--- config.mk ---
export PLATFORM = ihp-sg13g2
export DESIGN_NAME = keypad_scan_ctrl
export DESIGN_NICKNAME = d
export VERILOG_FILES = /design/src/rtl/keypad_pkg.sv /design/src/rtl/key_event_fifo.sv /design/src/rtl/keypad_scan_ctrl.sv
export SDC_FILE = /design/constraint.sdc
export NUM_CORES = 1
export LEC_CHECK = 0
export ABC_CLOCK_PERIOD_IN_PS = 2800
export BUFFER_PORTS_ARGS = -buffer_cell sg13g2_buf_2
export CAP_MARGIN = 20
export CORE_ASPECT_RATIO = 0.7
export CORE_MARGIN = 20
export CORE_UTILIZATION = 40
export CTS_CLUSTER_SIZE = 6
export DETAILED_ROUTE_END_ITERATION = 7
export PLACE_DENSITY = 0.6
export SYNTH_ARGS = -nofsm -noshare
export SYNTH_HDL_FRONTEND = slang
export SYNTH_SLANG_ARGS = --single-unit
--- constraint.sdc ---
create_clock -name i_clk -period 2.8 [get_ports i_clk]
set_input_delay 0.14 -clock i_clk [delete_from_list [all_inputs] [get_ports i_clk]]
set_output_delay 0.14 -clock i_clk [all_outputs]
set_load 0.01 [all_outputs]
--- src/rtl/keypad_pkg.sv ---
// Shared types and constants for the 4x4 keypad scan controller.
package keypad_pkg;

  localparam int NUM_ROWS = 4;
  localparam int NUM_COLS = 4;
  localparam int CODE_W   = 4;

  typedef enum logic [1:0] {
    SCAN = 2'd0,
    EVAL = 2'd1,
    EMIT = 2'd2
  } state_e;

  typedef struct packed {
    logic [CODE_W-1:0] code;
    logic              press;
  } key_event_t;

endpackage

--- src/rtl/key_event_fifo.sv ---
// Small synchronous FIFO for key events; first-word-fall-through output.
module key_event_fifo
  import keypad_pkg::*;
#(
  parameter int DEPTH = 4
) (
  input  logic       i_clk,
  input  logic       i_rst,
  input  logic       push,
  input  key_event_t push_data,
  input  logic       pop,
  output key_event_t pop_data,
  output logic       full,
  output logic       empty
);

  localparam int AW = $clog2(DEPTH);

  key_event_t    mem [DEPTH];
  logic [AW:0]   wr_ptr;
  logic [AW:0]   rd_ptr;
  logic          do_push;
  logic          do_pop;

  // Extra pointer bit distinguishes full from empty when the indices match.
  assign empty    = (wr_ptr == rd_ptr);
  assign full     = (wr_ptr[AW] != rd_ptr[AW]) && (wr_ptr[AW-1:0] == rd_ptr[AW-1:0]);
  assign do_pop   = pop && !empty;
  assign do_push  = push && (!full || do_pop);
  assign pop_data = mem[rd_ptr[AW-1:0]];

  always_ff @(posedge i_clk or posedge i_rst) begin
    if (i_rst) begin
      wr_ptr <= '0;
      rd_ptr <= '0;
      for (int i = 0; i < DEPTH; i++) mem[i] <= '0;
    end else begin
      if (do_push) begin
        mem[wr_ptr[AW-1:0]] <= push_data;
        wr_ptr              <= wr_ptr + (AW+1)'(1);
      end
      if (do_pop) rd_ptr <= rd_ptr + (AW+1)'(1);
    end
  end

endmodule

--- src/rtl/keypad_scan_ctrl.sv ---
// 4x4 keypad scanner: row strobing, frame debounce, press/release events via FIFO.
//  state | meaning
//  SCAN  | one row low per dwell period, columns sampled on the dwell's last cycle
//  EVAL  | compare frame against previous frame, update stable count
//  EMIT  | walk 16 keys, push an event for each key differing from debounced map
module keypad_scan_ctrl
  import keypad_pkg::*;
#(
  parameter int SCAN_DIV   = 1000,
  parameter int DEBOUNCE   = 4,
  parameter int FIFO_DEPTH = 4
) (
  input  logic                i_clk,
  input  logic                i_rst,
  input  logic [NUM_COLS-1:0] i_col,
  output logic [NUM_ROWS-1:0] o_row,
  output logic                o_key_valid,
  input  logic                i_key_ready,
  output logic [CODE_W-1:0]   o_key_code,
  output logic                o_key_press,
  output logic                o_any_down,
  output logic                o_overflow,
  input  logic                i_clr_ovf
);

  localparam int NUM_KEYS = NUM_ROWS * NUM_COLS;
  localparam int DW       = $clog2(SCAN_DIV);
  localparam int CW       = $clog2(DEBOUNCE + 1);

  state_e              state_q, state_d;
  logic [1:0]          row_q, row_d;
  logic [DW-1:0]       dwell_q, dwell_d;
  logic [NUM_KEYS-1:0] raw_q, raw_d;
  logic [NUM_KEYS-1:0] prev_q, prev_d;
  logic [NUM_KEYS-1:0] deb_q, deb_d;
  logic [CW-1:0]       cnt_q, cnt_d;
  logic [CODE_W-1:0]   k_q, k_d;
  logic [NUM_ROWS-1:0] row_out_q, row_out_d;
  logic                any_down_q;
  logic                ovf_q;

  logic       push;
  key_event_t push_evt;
  key_event_t head;
  logic       fifo_full;
  logic       fifo_empty;
  logic       pop;
  logic       ovf_set;

  always_comb begin
    state_d   = state_q;
    row_d     = row_q;
    dwell_d   = dwell_q;
    raw_d     = raw_q;
    prev_d    = prev_q;
    deb_d     = deb_q;
    cnt_d     = cnt_q;
    k_d       = k_q;
    push      = 1'b0;
    push_evt  = '0;
    case (state_q)
      SCAN: begin
        if (dwell_q == DW'(SCAN_DIV - 1)) begin
          dwell_d = '0;
          for (int c = 0; c < NUM_COLS; c++) raw_d[{row_q, 2'(c)}] = ~i_col[c];
          row_d = row_q + 2'd1;
          if (row_q == 2'(NUM_ROWS - 1)) state_d = EVAL;
        end else begin
          dwell_d = dwell_q + DW'(1);
        end
      end
      EVAL: begin
        if (raw_q != prev_q) begin
          prev_d = raw_q;
          cnt_d  = CW'(1);
        end else if (int'(cnt_q) < DEBOUNCE) begin
          cnt_d = cnt_q + CW'(1);
        end
        if (int'(cnt_d) >= DEBOUNCE && raw_q != deb_q) begin
          state_d = EMIT;
          k_d     = '0;
        end else begin
          state_d = SCAN;
        end
      end
      EMIT: begin
        // Debounced bit follows raw even if the FIFO drops the event.
        if (raw_q[k_q] != deb_q[k_q]) begin
          push           = 1'b1;
          push_evt.code  = k_q;
          push_evt.press = raw_q[k_q];
          deb_d[k_q]     = raw_q[k_q];
        end
        k_d = k_q + CODE_W'(1);
        if (k_q == CODE_W'(NUM_KEYS - 1)) state_d = SCAN;
      end
      default: state_d = SCAN;
    endcase
    row_out_d = (state_d == SCAN) ? ~(NUM_ROWS'(1) << row_d) : '1;
  end

  always_ff @(posedge i_clk or posedge i_rst) begin
    if (i_rst) begin
      state_q    <= SCAN;
      row_q      <= '0;
      dwell_q    <= '0;
      raw_q      <= '0;
      prev_q     <= '0;
      deb_q      <= '0;
      cnt_q      <= '0;
      k_q        <= '0;
      row_out_q  <= '1;
      any_down_q <= 1'b0;
      ovf_q      <= 1'b0;
    end else begin
      state_q    <= state_d;
      row_q      <= row_d;
      dwell_q    <= dwell_d;
      raw_q      <= raw_d;
      prev_q     <= prev_d;
      deb_q      <= deb_d;
      cnt_q      <= cnt_d;
      k_q        <= k_d;
      row_out_q  <= row_out_d;
      any_down_q <= |deb_q;
      ovf_q      <= ovf_set | (ovf_q & ~i_clr_ovf);
    end
  end

  assign pop     = ~fifo_empty & i_key_ready;
  assign ovf_set = push & fifo_full & ~pop;

  key_event_fifo #(
    .DEPTH (FIFO_DEPTH)
  ) u_fifo (
    .i_clk     (i_clk),
    .i_rst     (i_rst),
    .push      (push),
    .push_data (push_evt),
    .pop       (pop),
    .pop_data  (head),
    .full      (fifo_full),
    .empty     (fifo_empty)
  );

  assign o_row       = row_out_q;
  assign o_key_valid = ~fifo_empty;
  assign o_key_code  = head.code;
  assign o_key_press = head.press;
  assign o_any_down  = any_down_q;
  assign o_overflow  = ovf_q;

endmodule

After elaboration in Yosys (flattened, before gate mapping)
Index checks and enable logic that the tools add are counted.
Storage, ports and cells
  bits in registers: 101
Operators by class
  bitwise operators: 15
  reduce and logical (&&, ||, !) cells: 21
  equality and inequality tests: 12
  order comparisons: 15
  add/sub/neg operators: 6
  muxes and demuxes: 43
  shift operators: 1
Operators by type and width (number)
  bitwise mux 16 bit: 5
  != test 16 bit: 2
  less-than comparator 4 x 5 -> 1 bit, second input constant: 5
  2-to-1 mux 5 bit: 5
  bitwise mux 20 bit: 1
  >= comparator 4 x 1 -> 1 bit, second input constant: 5
  OR reduction 16 bit: 1
  2-to-1 mux 2 bit: 6
  adder 10 x 1 -> 10 bit, second input constant: 1
  binary-select mux 5 bit (select 2 bit): 1
  demux 5 bit (select 2 bit): 1
  equality test 10 bit, second input constant: 1
  logical AND 1 bit: 10
  2-to-1 mux 10 bit: 1
  adder 3 x 1 -> 3 bit, second input constant: 3
  >= comparator 3 bit, second input constant: 3
  2-to-1 mux 1 bit: 9
  2-to-1 mux 3 bit: 3
  binary-select mux 1 bit (select 4 bit): 2
  demux 1 bit (select 2 bit): 4
  2-to-1 mux 4 bit: 2
  case mux 4 bit (2 select lines): 1
  AND reduction 2 bit: 4
  inverter 1 bit: 7
  other kinds (22): 30

Logic depth before layout (Yosys ltp)
Gate-level depths: netlist (run 1).
  depth in word-level cells: 10
  depth in mapped cells: 9
  gate-level depth less buffers: 6

Modules after synthesis
From an unflattened synthesis (run 1), not the netlist that was laid out.
Unflattened totals
  cells, all modules: 448
  area total of the unflattened synthesis: 9391.3 um^2
Modules (own cells, without submodules)
  keypad_scan_ctrl: cells each 365, sequential area each 3674.2 um^2, area an instance 7159.6 um^2, instances 1
  key_event_fifo: cells each 83, sequential area each 1273.7 um^2, area an instance 2231.7 um^2, instances 1

Worst setup path after synthesis (run 1)
Ideal clock, no wire load.
  kind: reg-to-reg
  from: register k_q[1]
  to: register u_fifo.mem[4] (netlist bit)
  data required time: 2677 ps
  data arrival time: 1405 ps
  cell stages (with the launch flop): 10
  buffers on the path: 3
  slack: 1272 ps
  clock period less this slack: 1528 ps
  path through: dfrbpq_1 > buf_16 > buf_16 > mux4_1 > mux2_2 > xor2_1 > a22oi_1 > buf_4 > nor3_2 > mux2_1
On the way
  cells in the longest elaborated chain, start to end: 6
  elaborated cells on any way between the ends: 11
  classes of those cells: eq/ne (1); mux (9); reduce/logical (1)
Ends and longest elaborated chain
  start, declared: RTL line keypad_scan_ctrl.sv:37  | logic [CODE_W-1:0] k_q, k_d;
  start signal, assigned: RTL line keypad_scan_ctrl.sv:123  | k_q <= k_d;
  binary-select mux 1 bit (select 4 bit): RTL line keypad_scan_ctrl.sv:88  | if (raw_q[k_q] != deb_q[k_q]) begin
  2-to-1 mux 1 bit (not written as such): RTL line keypad_scan_ctrl.sv:88
  != test 1 bit *: RTL line keypad_scan_ctrl.sv:88
  2-to-1 mux 5 bit / 2-to-1 mux 1 bit (equally long branches): RTL line keypad_scan_ctrl.sv:88
  2-to-1 mux 5 bit / 2-to-1 mux 1 bit (equally long branches): RTL line keypad_scan_ctrl.sv:61  | case (state_q)
  bitwise mux 20 bit / logical AND 1 bit (equally long branches): RTL line key_event_fifo.sv:39, key_event_fifo.sv:29
  end signal, assigned by index: RTL line key_event_fifo.sv:39  | mem[wr_ptr[AW-1:0]] <= push_data;
  end, declared: RTL line key_event_fifo.sv:19  | key_event_t mem [DEPTH];
Mark *: on every way between the ends. The rest lies on a longest branch, timed or not. The select of a mux whose other input is x is not followed.
A chain may end at the register's enable or synchronous reset.

Final worst setup path (run 1)
  from: register k_q[1]
  to: register u_fifo.mem[6] (netlist bit)
Same word-level chain as after synthesis.

==> summary.md, run 1 <==
| Metric | Value |
|---|---|
| Flops & latches, synth | `101` |
| DR vias | `3180` |
| Compound-Gate Fraction of Synth Area | `between 3 and 4%` |
| Vias in the first global route | `3492` |
| CP Launch Point | `k_q[1]$_DFFE_PP0P_` |
| Layout fillers | `1228` |
| Pwr dens | `322 mW/mm^2` |
| GR Util Metal4 | `0.107%` |
| Grt Metal3 use | `10.7%` |
| Reg clk slew, reported paths | `roughly 0.030 ns` |
| Area Overhead vs Synth | `10.1%` |
| Area of the multi-input gates | `0.00378 mm^2` |
| DRC Markers | `0` |
| Post-CTS setup buffer count | `0` |
| Grt ovf | `0` |
| Tcrit/Tclk final | `between 70% and 80%` |
| Die Ht | `167 um` |
| Area leader, netlist | `dfrbpq_1` |
| Vias per cell | `6.60` |
| GRT Overall Usage | `5.59%` |
| Clk buf depth | `2` |
| FP Rows | `32` |
| Ranking of synthesized cells by area | `dfrbpq_1 (54%), mux2_1 (11%), mux4_1 (5.4%)` |
| Tap cells | `0` |
| Metal2 Use GR | `11.5%` |
| Core ar. | `0.0218 mm^2` |
| Worst min path class | `in2reg` |
| Outcome | `finished with violations` |
| Final Max Slew Viols | `0` |
| Initial antenna violation count | `0` |
| RSZ-0062 raised after global routing | `no` |
| Worst-margin pin slew | `0.419 ns` |
| Max-fanout violation count | `1` |
| Setup TNS | `0 ns` |
| Pleak | `~800 nW` |
| Simple logic cell fraction of the synthesized area | `11.8%` |
| Post-place instance area | `0.00924 mm^2` |
| Final hold viol count | `0` |
| Synth Instances | `426` |
| Root buffer cell | `buf_8` |
| Setup slack after layout | `between 0.6 and 0.7 ns` |
| Multiplexer share of the synthesized area | `17.1%` |
| XOR/XNOR share of the synthesized area | `between 8 and 9%` |
| Critical path required time | `2.98 ns` |
| Warnings, synthesis | `1` |
| WS Path Type | `reg2reg` |
| Post-CTS Resized | `0` |
| Failing checks | `max-fanout violations` |
| Worst setup SP type | `register` |
| H-tree depth | `4` |
| Final ANT Viol Nets | `0` |
| Max Clock Freq | `0.476 GHz` |
| Ant. Diodes | `0` |
| Worst R2R Start | `k_q[1]$_DFFE_PP0P_` |
| Hold Buf Count CTS | `2` |
| Critical Path AT | `2.28 ns` |
| Area share of the largest cell type after synthesis | `54.0%` |
| Hold Startpoint | `i_col[0]` |
| Final setup viols | `0` |
| Placer Congestion | `0.462` |
| Ports | `20` |
| CP Capture Type | `register` |
| First-pass GRT wire length | `23.6 mm` |
| Max Cap Viol | `0` |
| Die area | `0.0368 mm^2` |
| Nets | `around 480` |
| Largest family of logic cells by synthesized area | `multiplexers` |
| Crit path time final | `2.10 ns` |
| Clock skew | `between 0.01 and 0.015 ns` |
| Synthesized area | `0.00917 mm^2` |
| Post-synth top flop | `dfrbpq_1` |
| Drt first pass iters | `4` |
| Gr busiest metal | `Metal2` |
| Post-Syn Area per Cell | `21.5 um^2` |
| Wirelength, routed | `14.9 mm` |
| Place WS | `between 0.7 and 0.8 ns` |
| CTS buffer count | `17` |
| Starting density of the core | `between 40% and 50%` |
| Layout cell share with drive strength beyond 1 | `between 10% and 20%` |
| Syn Nets | `between 400 and 500` |
| IO buf count | `19` |
| CTS tree | `done` |
| Post-DP HPWL | `between 10 and 15 mm` |
| Clk Latency, worst-skew pair | `0.30 ns` |
| Commonest non-fill, non-tap cell in the layout | `dfrbpq_1` |
| Worst relative slew slack | `83.3%` |
| Crit path max fanout | `8` |
| Reg area | `0.00495 mm^2` |
| Iter 0 DRT Violations | `~130` |
| Max IR drop VDD | `roughly 2200 uV` |
| Synth cell types | `32` |
| Sequential area share after synthesis | `54.0%` |
| DIE WIDTH | `221 um` |
| Largest net degree at the start of global routing | `17` |
| Wire per inst | `30.9 um` |
| Most frequent cells in the layout | `dfrbpq_1 (101), mux2_1 (57), nand2_1 (35)` |
| Final Instance Area | `just over 0.01 mm^2` |
| Clock tree sinks | `101` |
## sequential cells by signal (all words and copies together) (netlist names)
name,cells
prev_q,16
u_fifo.rd_ptr,3
o_any_down,1
state_q,2
cnt_q,3
dwell_q,10
row_q,2
o_row,4
u_fifo.wr_ptr,3
u_fifo.mem,20
raw_q,16
deb_q,16
o_overflow,1
k_q,4
## power breakdown
group | internal [mW] | total [mW] | switching [mW]
registers | 1.91 | 1.91 | 0.00000000000000000945
logic | 0.00832 | 0.0312 | 0.0228
clock network | 0.867 | 1.30 | 0.437
total | 2.79 | 3.25 | 0.460
## stage by stage
step           hold WS, ns  std cells  util, %  power [mW]
2_1_floorplan        0.212        426        -        1.95
3_3_place_gp         0.271        451     42.3        1.96
6_report            0.0147        482     46.2        3.25
4_1_cts            0.00198        481     46.2        3.26
3_5_place_dp         0.276        451     42.3        1.96
5_1_grt           0.000542        482     46.2        3.32
## critical path: stages (launching register included)
cell and delay (ns):
dfrbpq_1 0.25, buf_1 0.33, mux4_1 0.32, mux2_1 0.14, xor2_1 0.14, a22oi_1 0.26
nor3_2 0.32, mux2_1 0.23
## cells in the mapped netlist (10+ instances only)
cell type / instances
dfrbpq_1: 101
mux2_1: 57
nand2_1: 35
xnor2_1: 30
xor2_1: 26
inv_1: 20
o21ai_1: 19
nor2_1: 17
mux4_1: 13
nand3_1: 13
buf_1: 12
nor4_1: 12
a21oi_1: 10
## cells by family after synthesis
family | after synthesis
AOI/OAI and AO/OA | 33
DFF | 101
buffers and inverters | 46
and+or+nand+nor | 118
muxes | 72
xor gates and xnor gates | 56
## layout make-up
| class | instances | share of cell area (%) |
|---|---|---|
| timing repair buffer | 53 | 4.42 |
| clock inverter | 11 | 0.593 |
| sequential | 101 | 49.0 |
| inverter | 21 | 1.15 |
| multi-input combinational | 279 | 37.4 |
| clock buffer | 17 | 7.42 |
## per-layer routing
| layer | routed length (um) | vias up |
|---|---|---|
| Metal5 | 0 | - |
| Metal4 | 169 | 0 |
| Metal3 | 7660 | 28 |
| Metal2 | 7080 | 1482 |
| Metal1 | - | 1670 |
## final timing paths
kind / to / slack [ns] / depth (start not counted)
setup / recovery: u_fifo.mem[6]$_DFFE_PP0P_ / 0.70 / 7
hold reg to reg: dwell_q[1]$_DFFE_PP0P_ / 0.29 / 1
hold / removal: raw_q[12]$_DFFE_PP0P_ / 0.01 / 2
max in group asynchronous: u_fifo.mem[10]$_DFFE_PP0P_ / 1.83 / 5
min in group asynchronous: o_any_down$_DFF_PP0_ / 0.22 / 2
setup reg to reg: u_fifo.mem[6]$_DFFE_PP0P_ / 0.70 / 7
Note: power is estimated with default switching activity, not from simulation.
==> inputs of run 2 (changes only) <==
--- a/config.mk
+++ b/config.mk
@@ -5,7 +5,7 @@
 export SDC_FILE = /design/constraint.sdc
 export NUM_CORES = 1
 export LEC_CHECK = 0
-export ABC_CLOCK_PERIOD_IN_PS = 2800
+export ABC_CLOCK_PERIOD_IN_PS = 1700
 export BUFFER_PORTS_ARGS = -buffer_cell sg13g2_buf_2
 export CAP_MARGIN = 20
 export CORE_ASPECT_RATIO = 0.7
@@ -13,7 +13,7 @@
 export CORE_UTILIZATION = 40
 export CTS_CLUSTER_SIZE = 6
 export DETAILED_ROUTE_END_ITERATION = 7
-export PLACE_DENSITY = 0.6
+export PLACE_DENSITY = 0.62
 export SYNTH_ARGS = -nofsm -noshare
 export SYNTH_HDL_FRONTEND = slang
 export SYNTH_SLANG_ARGS = --single-unit
==> constraint.sdc (replaced) <==
create_clock -name i_clk -period 1.7 [get_ports i_clk]
set_input_delay 0.085 -clock i_clk [delete_from_list [all_inputs] [get_ports i_clk]]
set_output_delay 0.085 -clock i_clk [all_outputs]
set_load 0.01 [all_outputs]
==> run 2 against run 1 <==
The run still ends with max-fanout violations unresolved. Clock power up 65%. Die area did not move. Register-to-register slack lost 0.64 ns. Wire length up 1.6%. Largest cell class unchanged. Highest routed layer is now Metal5.
==> summary.md, run 2 (synthesis results as in run 1) <==
| Metric | Value |
|---|---|
| Critical Path AT | `1.83 ns (-0.45 ns)` |
| Worst-margin pin slew | `0.333 ns (-0.0856 ns)` |
| Clk Latency, worst-skew pair | `0.30 ns (about the same)` |
| Critical Path Max Stage Delay | `0.23 ns (-0.10 ns)` |
| Worst setup SP type | `register` |
| Crit path max fanout | `8 (unchanged)` |
| Core ar. | `0.0218 mm^2 (unchanged)` |
| Most frequent cells in the layout | `dfrbpq_1 (100), mux2_1 (57), buf_1 (48)` |
| Pleak | `778 nW (-2.6%)` |
| Final ANT Viol Nets | `0 (unchanged)` |
| DRC Markers | `0 (unchanged)` |
| Max-fanout violation count | `1 (unchanged)` |
| Drt first pass iters | `4 (unchanged)` |
| Commonest non-fill, non-tap cell in the layout | `dfrbpq_1` |
| DR vias | `3317 (+4.3%)` |
| Iter 0 DRT Violations | `152 (+22%)` |
| Initial antenna violation count | `0 (unchanged)` |
| Metal3 Wirelength | `7.90 mm (+3.2%)` |
| Clock skew | `0.00766 ns (-0.00652 ns)` |
| Root buffer cell | `buf_8` |
| Max reg flops | `20 (unchanged)` |
| Vias per cell | `6.49 (-1.6%)` |
| Most flops, register | `u_fifo.mem` |
| Max IR drop VDD | `17600 uV (+710%)` |
| Worst min path class | `in2reg` |
| Crit path time final | `1.65 ns (-0.456 ns)` |
| CTS buffer count | `17 (unchanged)` |
| Nets | `510 (+6.0%)` |
| Vias in the first global route | `3695 (+5.8%)` |
| Worst relative slew slack | `86.7% (+3.4 points)` |
| CP Capture Type | `register` |
| Starting density of the core | `42.0% (unchanged)` |
| Die area | `0.0368 mm^2 (unchanged)` |
| Crit-path slowest cell | `mux4_1` |
| Pwr dens | `513 mW/mm^2 (+59%)` |
| Crit path cell chain | `buf_8, mux4_1, mux2_1, xor2_1, a22oi_1, buf_4, buf_1, nor3_2, buf_8, mux2_1` |
| First-pass GRT wire length | `24.3 mm (+3.1%)` |
| DRT Metal2 WL | `7.16 mm (+1.1%)` |
| Clk buf depth | `2 (unchanged)` |
| Layout cell share with drive strength beyond 1 | `11.9% (+1.8 points)` |
| Post-place instance area | `0.00943 mm^2 (+2.1%)` |
| Ports | `20 (unchanged)` |
| Die Ht | `167 um (unchanged)` |
| FP Rows | `32 (unchanged)` |
| Max Clock Freq | `0.607 GHz (+28%)` |
| Total chip power | `5.34 mW (+64%)` |
| Ant. Diodes | `0 (unchanged)` |
| Failing checks | `max-fanout violations` |
| Clock tree sinks | `101 (unchanged)` |
| Core Util, Final | `47.7% (+1.4 points)` |
| WS Path Type | `reg2reg` |
| Final hold viol count | `0 (unchanged)` |
| IO buf count | `19 (unchanged)` |
| Final setup viols | `0 (unchanged)` |
| Final Max Slew Viols | `0 (unchanged)` |
| Grt ovf | `0 (unchanged)` |
| Tap cells | `0 (unchanged)` |
| Outcome | `finished with violations` |
| Area Overhead vs Synth | `13.5%` |
| DIE WIDTH | `221 um (unchanged)` |
| H-tree depth | `4 (unchanged)` |
| Tcrit/Tclk final | `96.9% (+22 points)` |
| GRT Overall Usage | `5.72% (+0.13 points)` |
| Metal4 wire length | `73 um (-57%)` |
| Setup TNS | `0 ns (unchanged)` |
| Wirelength, routed | `15.1 mm (+1.6%)` |
| Reg clk slew, reported paths | `0.03 ns (about the same)` |
| Largest net degree at the start of global routing | `17 (unchanged)` |
| Critical path required time | `1.88 ns (-1.10 ns)` |
| Wire per inst | `29.6 um (-4.2%)` |
| Placer Congestion | `0.463 (+0.22%)` |
| Max Cap Viol | `0 (unchanged)` |
| Final Instance Area | `0.0104 mm^2 (+3.1%)` |
| CTS tree | `done` |
| Post-DP HPWL | `11.5 mm (+2.3%)` |
## run 2: timing repair
action,in CTS,in global routing
pin swaps,3,2
setup buffers,5,3
hold buffers,5,0
endpoints found under the setup margin,20,22
endpoints found under the hold margin,17,0
gates resized for setup,0,3
## run 2: worst paths after layout
path | slack (ns) | startpoint | cells after the start | end
worst max-delay path | 0.05 | k_q[1]$_DFFE_PP0P_ | 10 | u_fifo.mem[9]$_DFFE_PP0P_
worst min-delay path | 0.04 | i_key_ready | 3 | u_fifo.rd_ptr[0]$_DFFE_PP0P_
worst max register to register | 0.05 | k_q[1]$_DFFE_PP0P_ | 10 | u_fifo.mem[9]$_DFFE_PP0P_
worst min register to register | 0.28 | u_fifo.wr_ptr[2]$_DFFE_PP0P_ | 1 | u_fifo.wr_ptr[2]$_DFFE_PP0P_
max in group asynchronous | 1.10 | i_rst | 4 | k_q[1]$_DFFE_PP0P_
min in group asynchronous | 0.07 | i_rst | 2 | k_q[0]$_DFFE_PP0P_
## run 2: routing by layer
metal	track usage (%)	share of wire (%)
Metal4	0	0.48
Metal3	10.9	52
Metal5	0	0.046
Metal2	12.1	47
## run 2: area by class of cell
| type | instances | area (um^2) |
|---|---|---|
| fill | 1242 | 11400 |
| sequential | 101 | 4950 |
| multi-input combinational | 279 | 3780 |
| timing repair buffer | 82 | 757 |
| clock buffer | 17 | 749 |
| inverter | 21 | 118 |
| clock inverter | 11 | 59.9 |
## run 2: per-stage QoR
step           setup slack [ns]  hold WS, ns  cells
2_1_floorplan             0.172        0.157    426
6_report                 0.0532       0.0357    511
4_1_cts                  0.0365      0.00951    508
5_1_grt                 -0.0194       0.0219    511
3_5_place_dp             -0.111        0.234    470
3_3_place_gp             0.0174        0.233    470
## run 2: worst max-delay path, delay by kind of cell, from the launching register on
| kind | cells | cell delay (ns) |
|---|---|---|
| multiplexers | 3 | 0.52 |
| buffers and inverters | 4 | 0.42 |
| flip-flops | 1 | 0.20 |
| XOR/XNOR | 1 | 0.16 |
| AO/OA/AOI/OAI | 1 | 0.12 |
| AND/OR/NAND/NOR | 1 | 0.12 |
## run 2: report_power, final
group | total, mW | switching, mW | internal [mW]
Combinational | 0.0548 | 0.0379 | 0.0169
Clock | 2.14 | 0.708 | 1.43
Sequential | 3.15 | 0.0000000000000000139 | 3.15
Total | 5.34 | 0.746 | 4.59
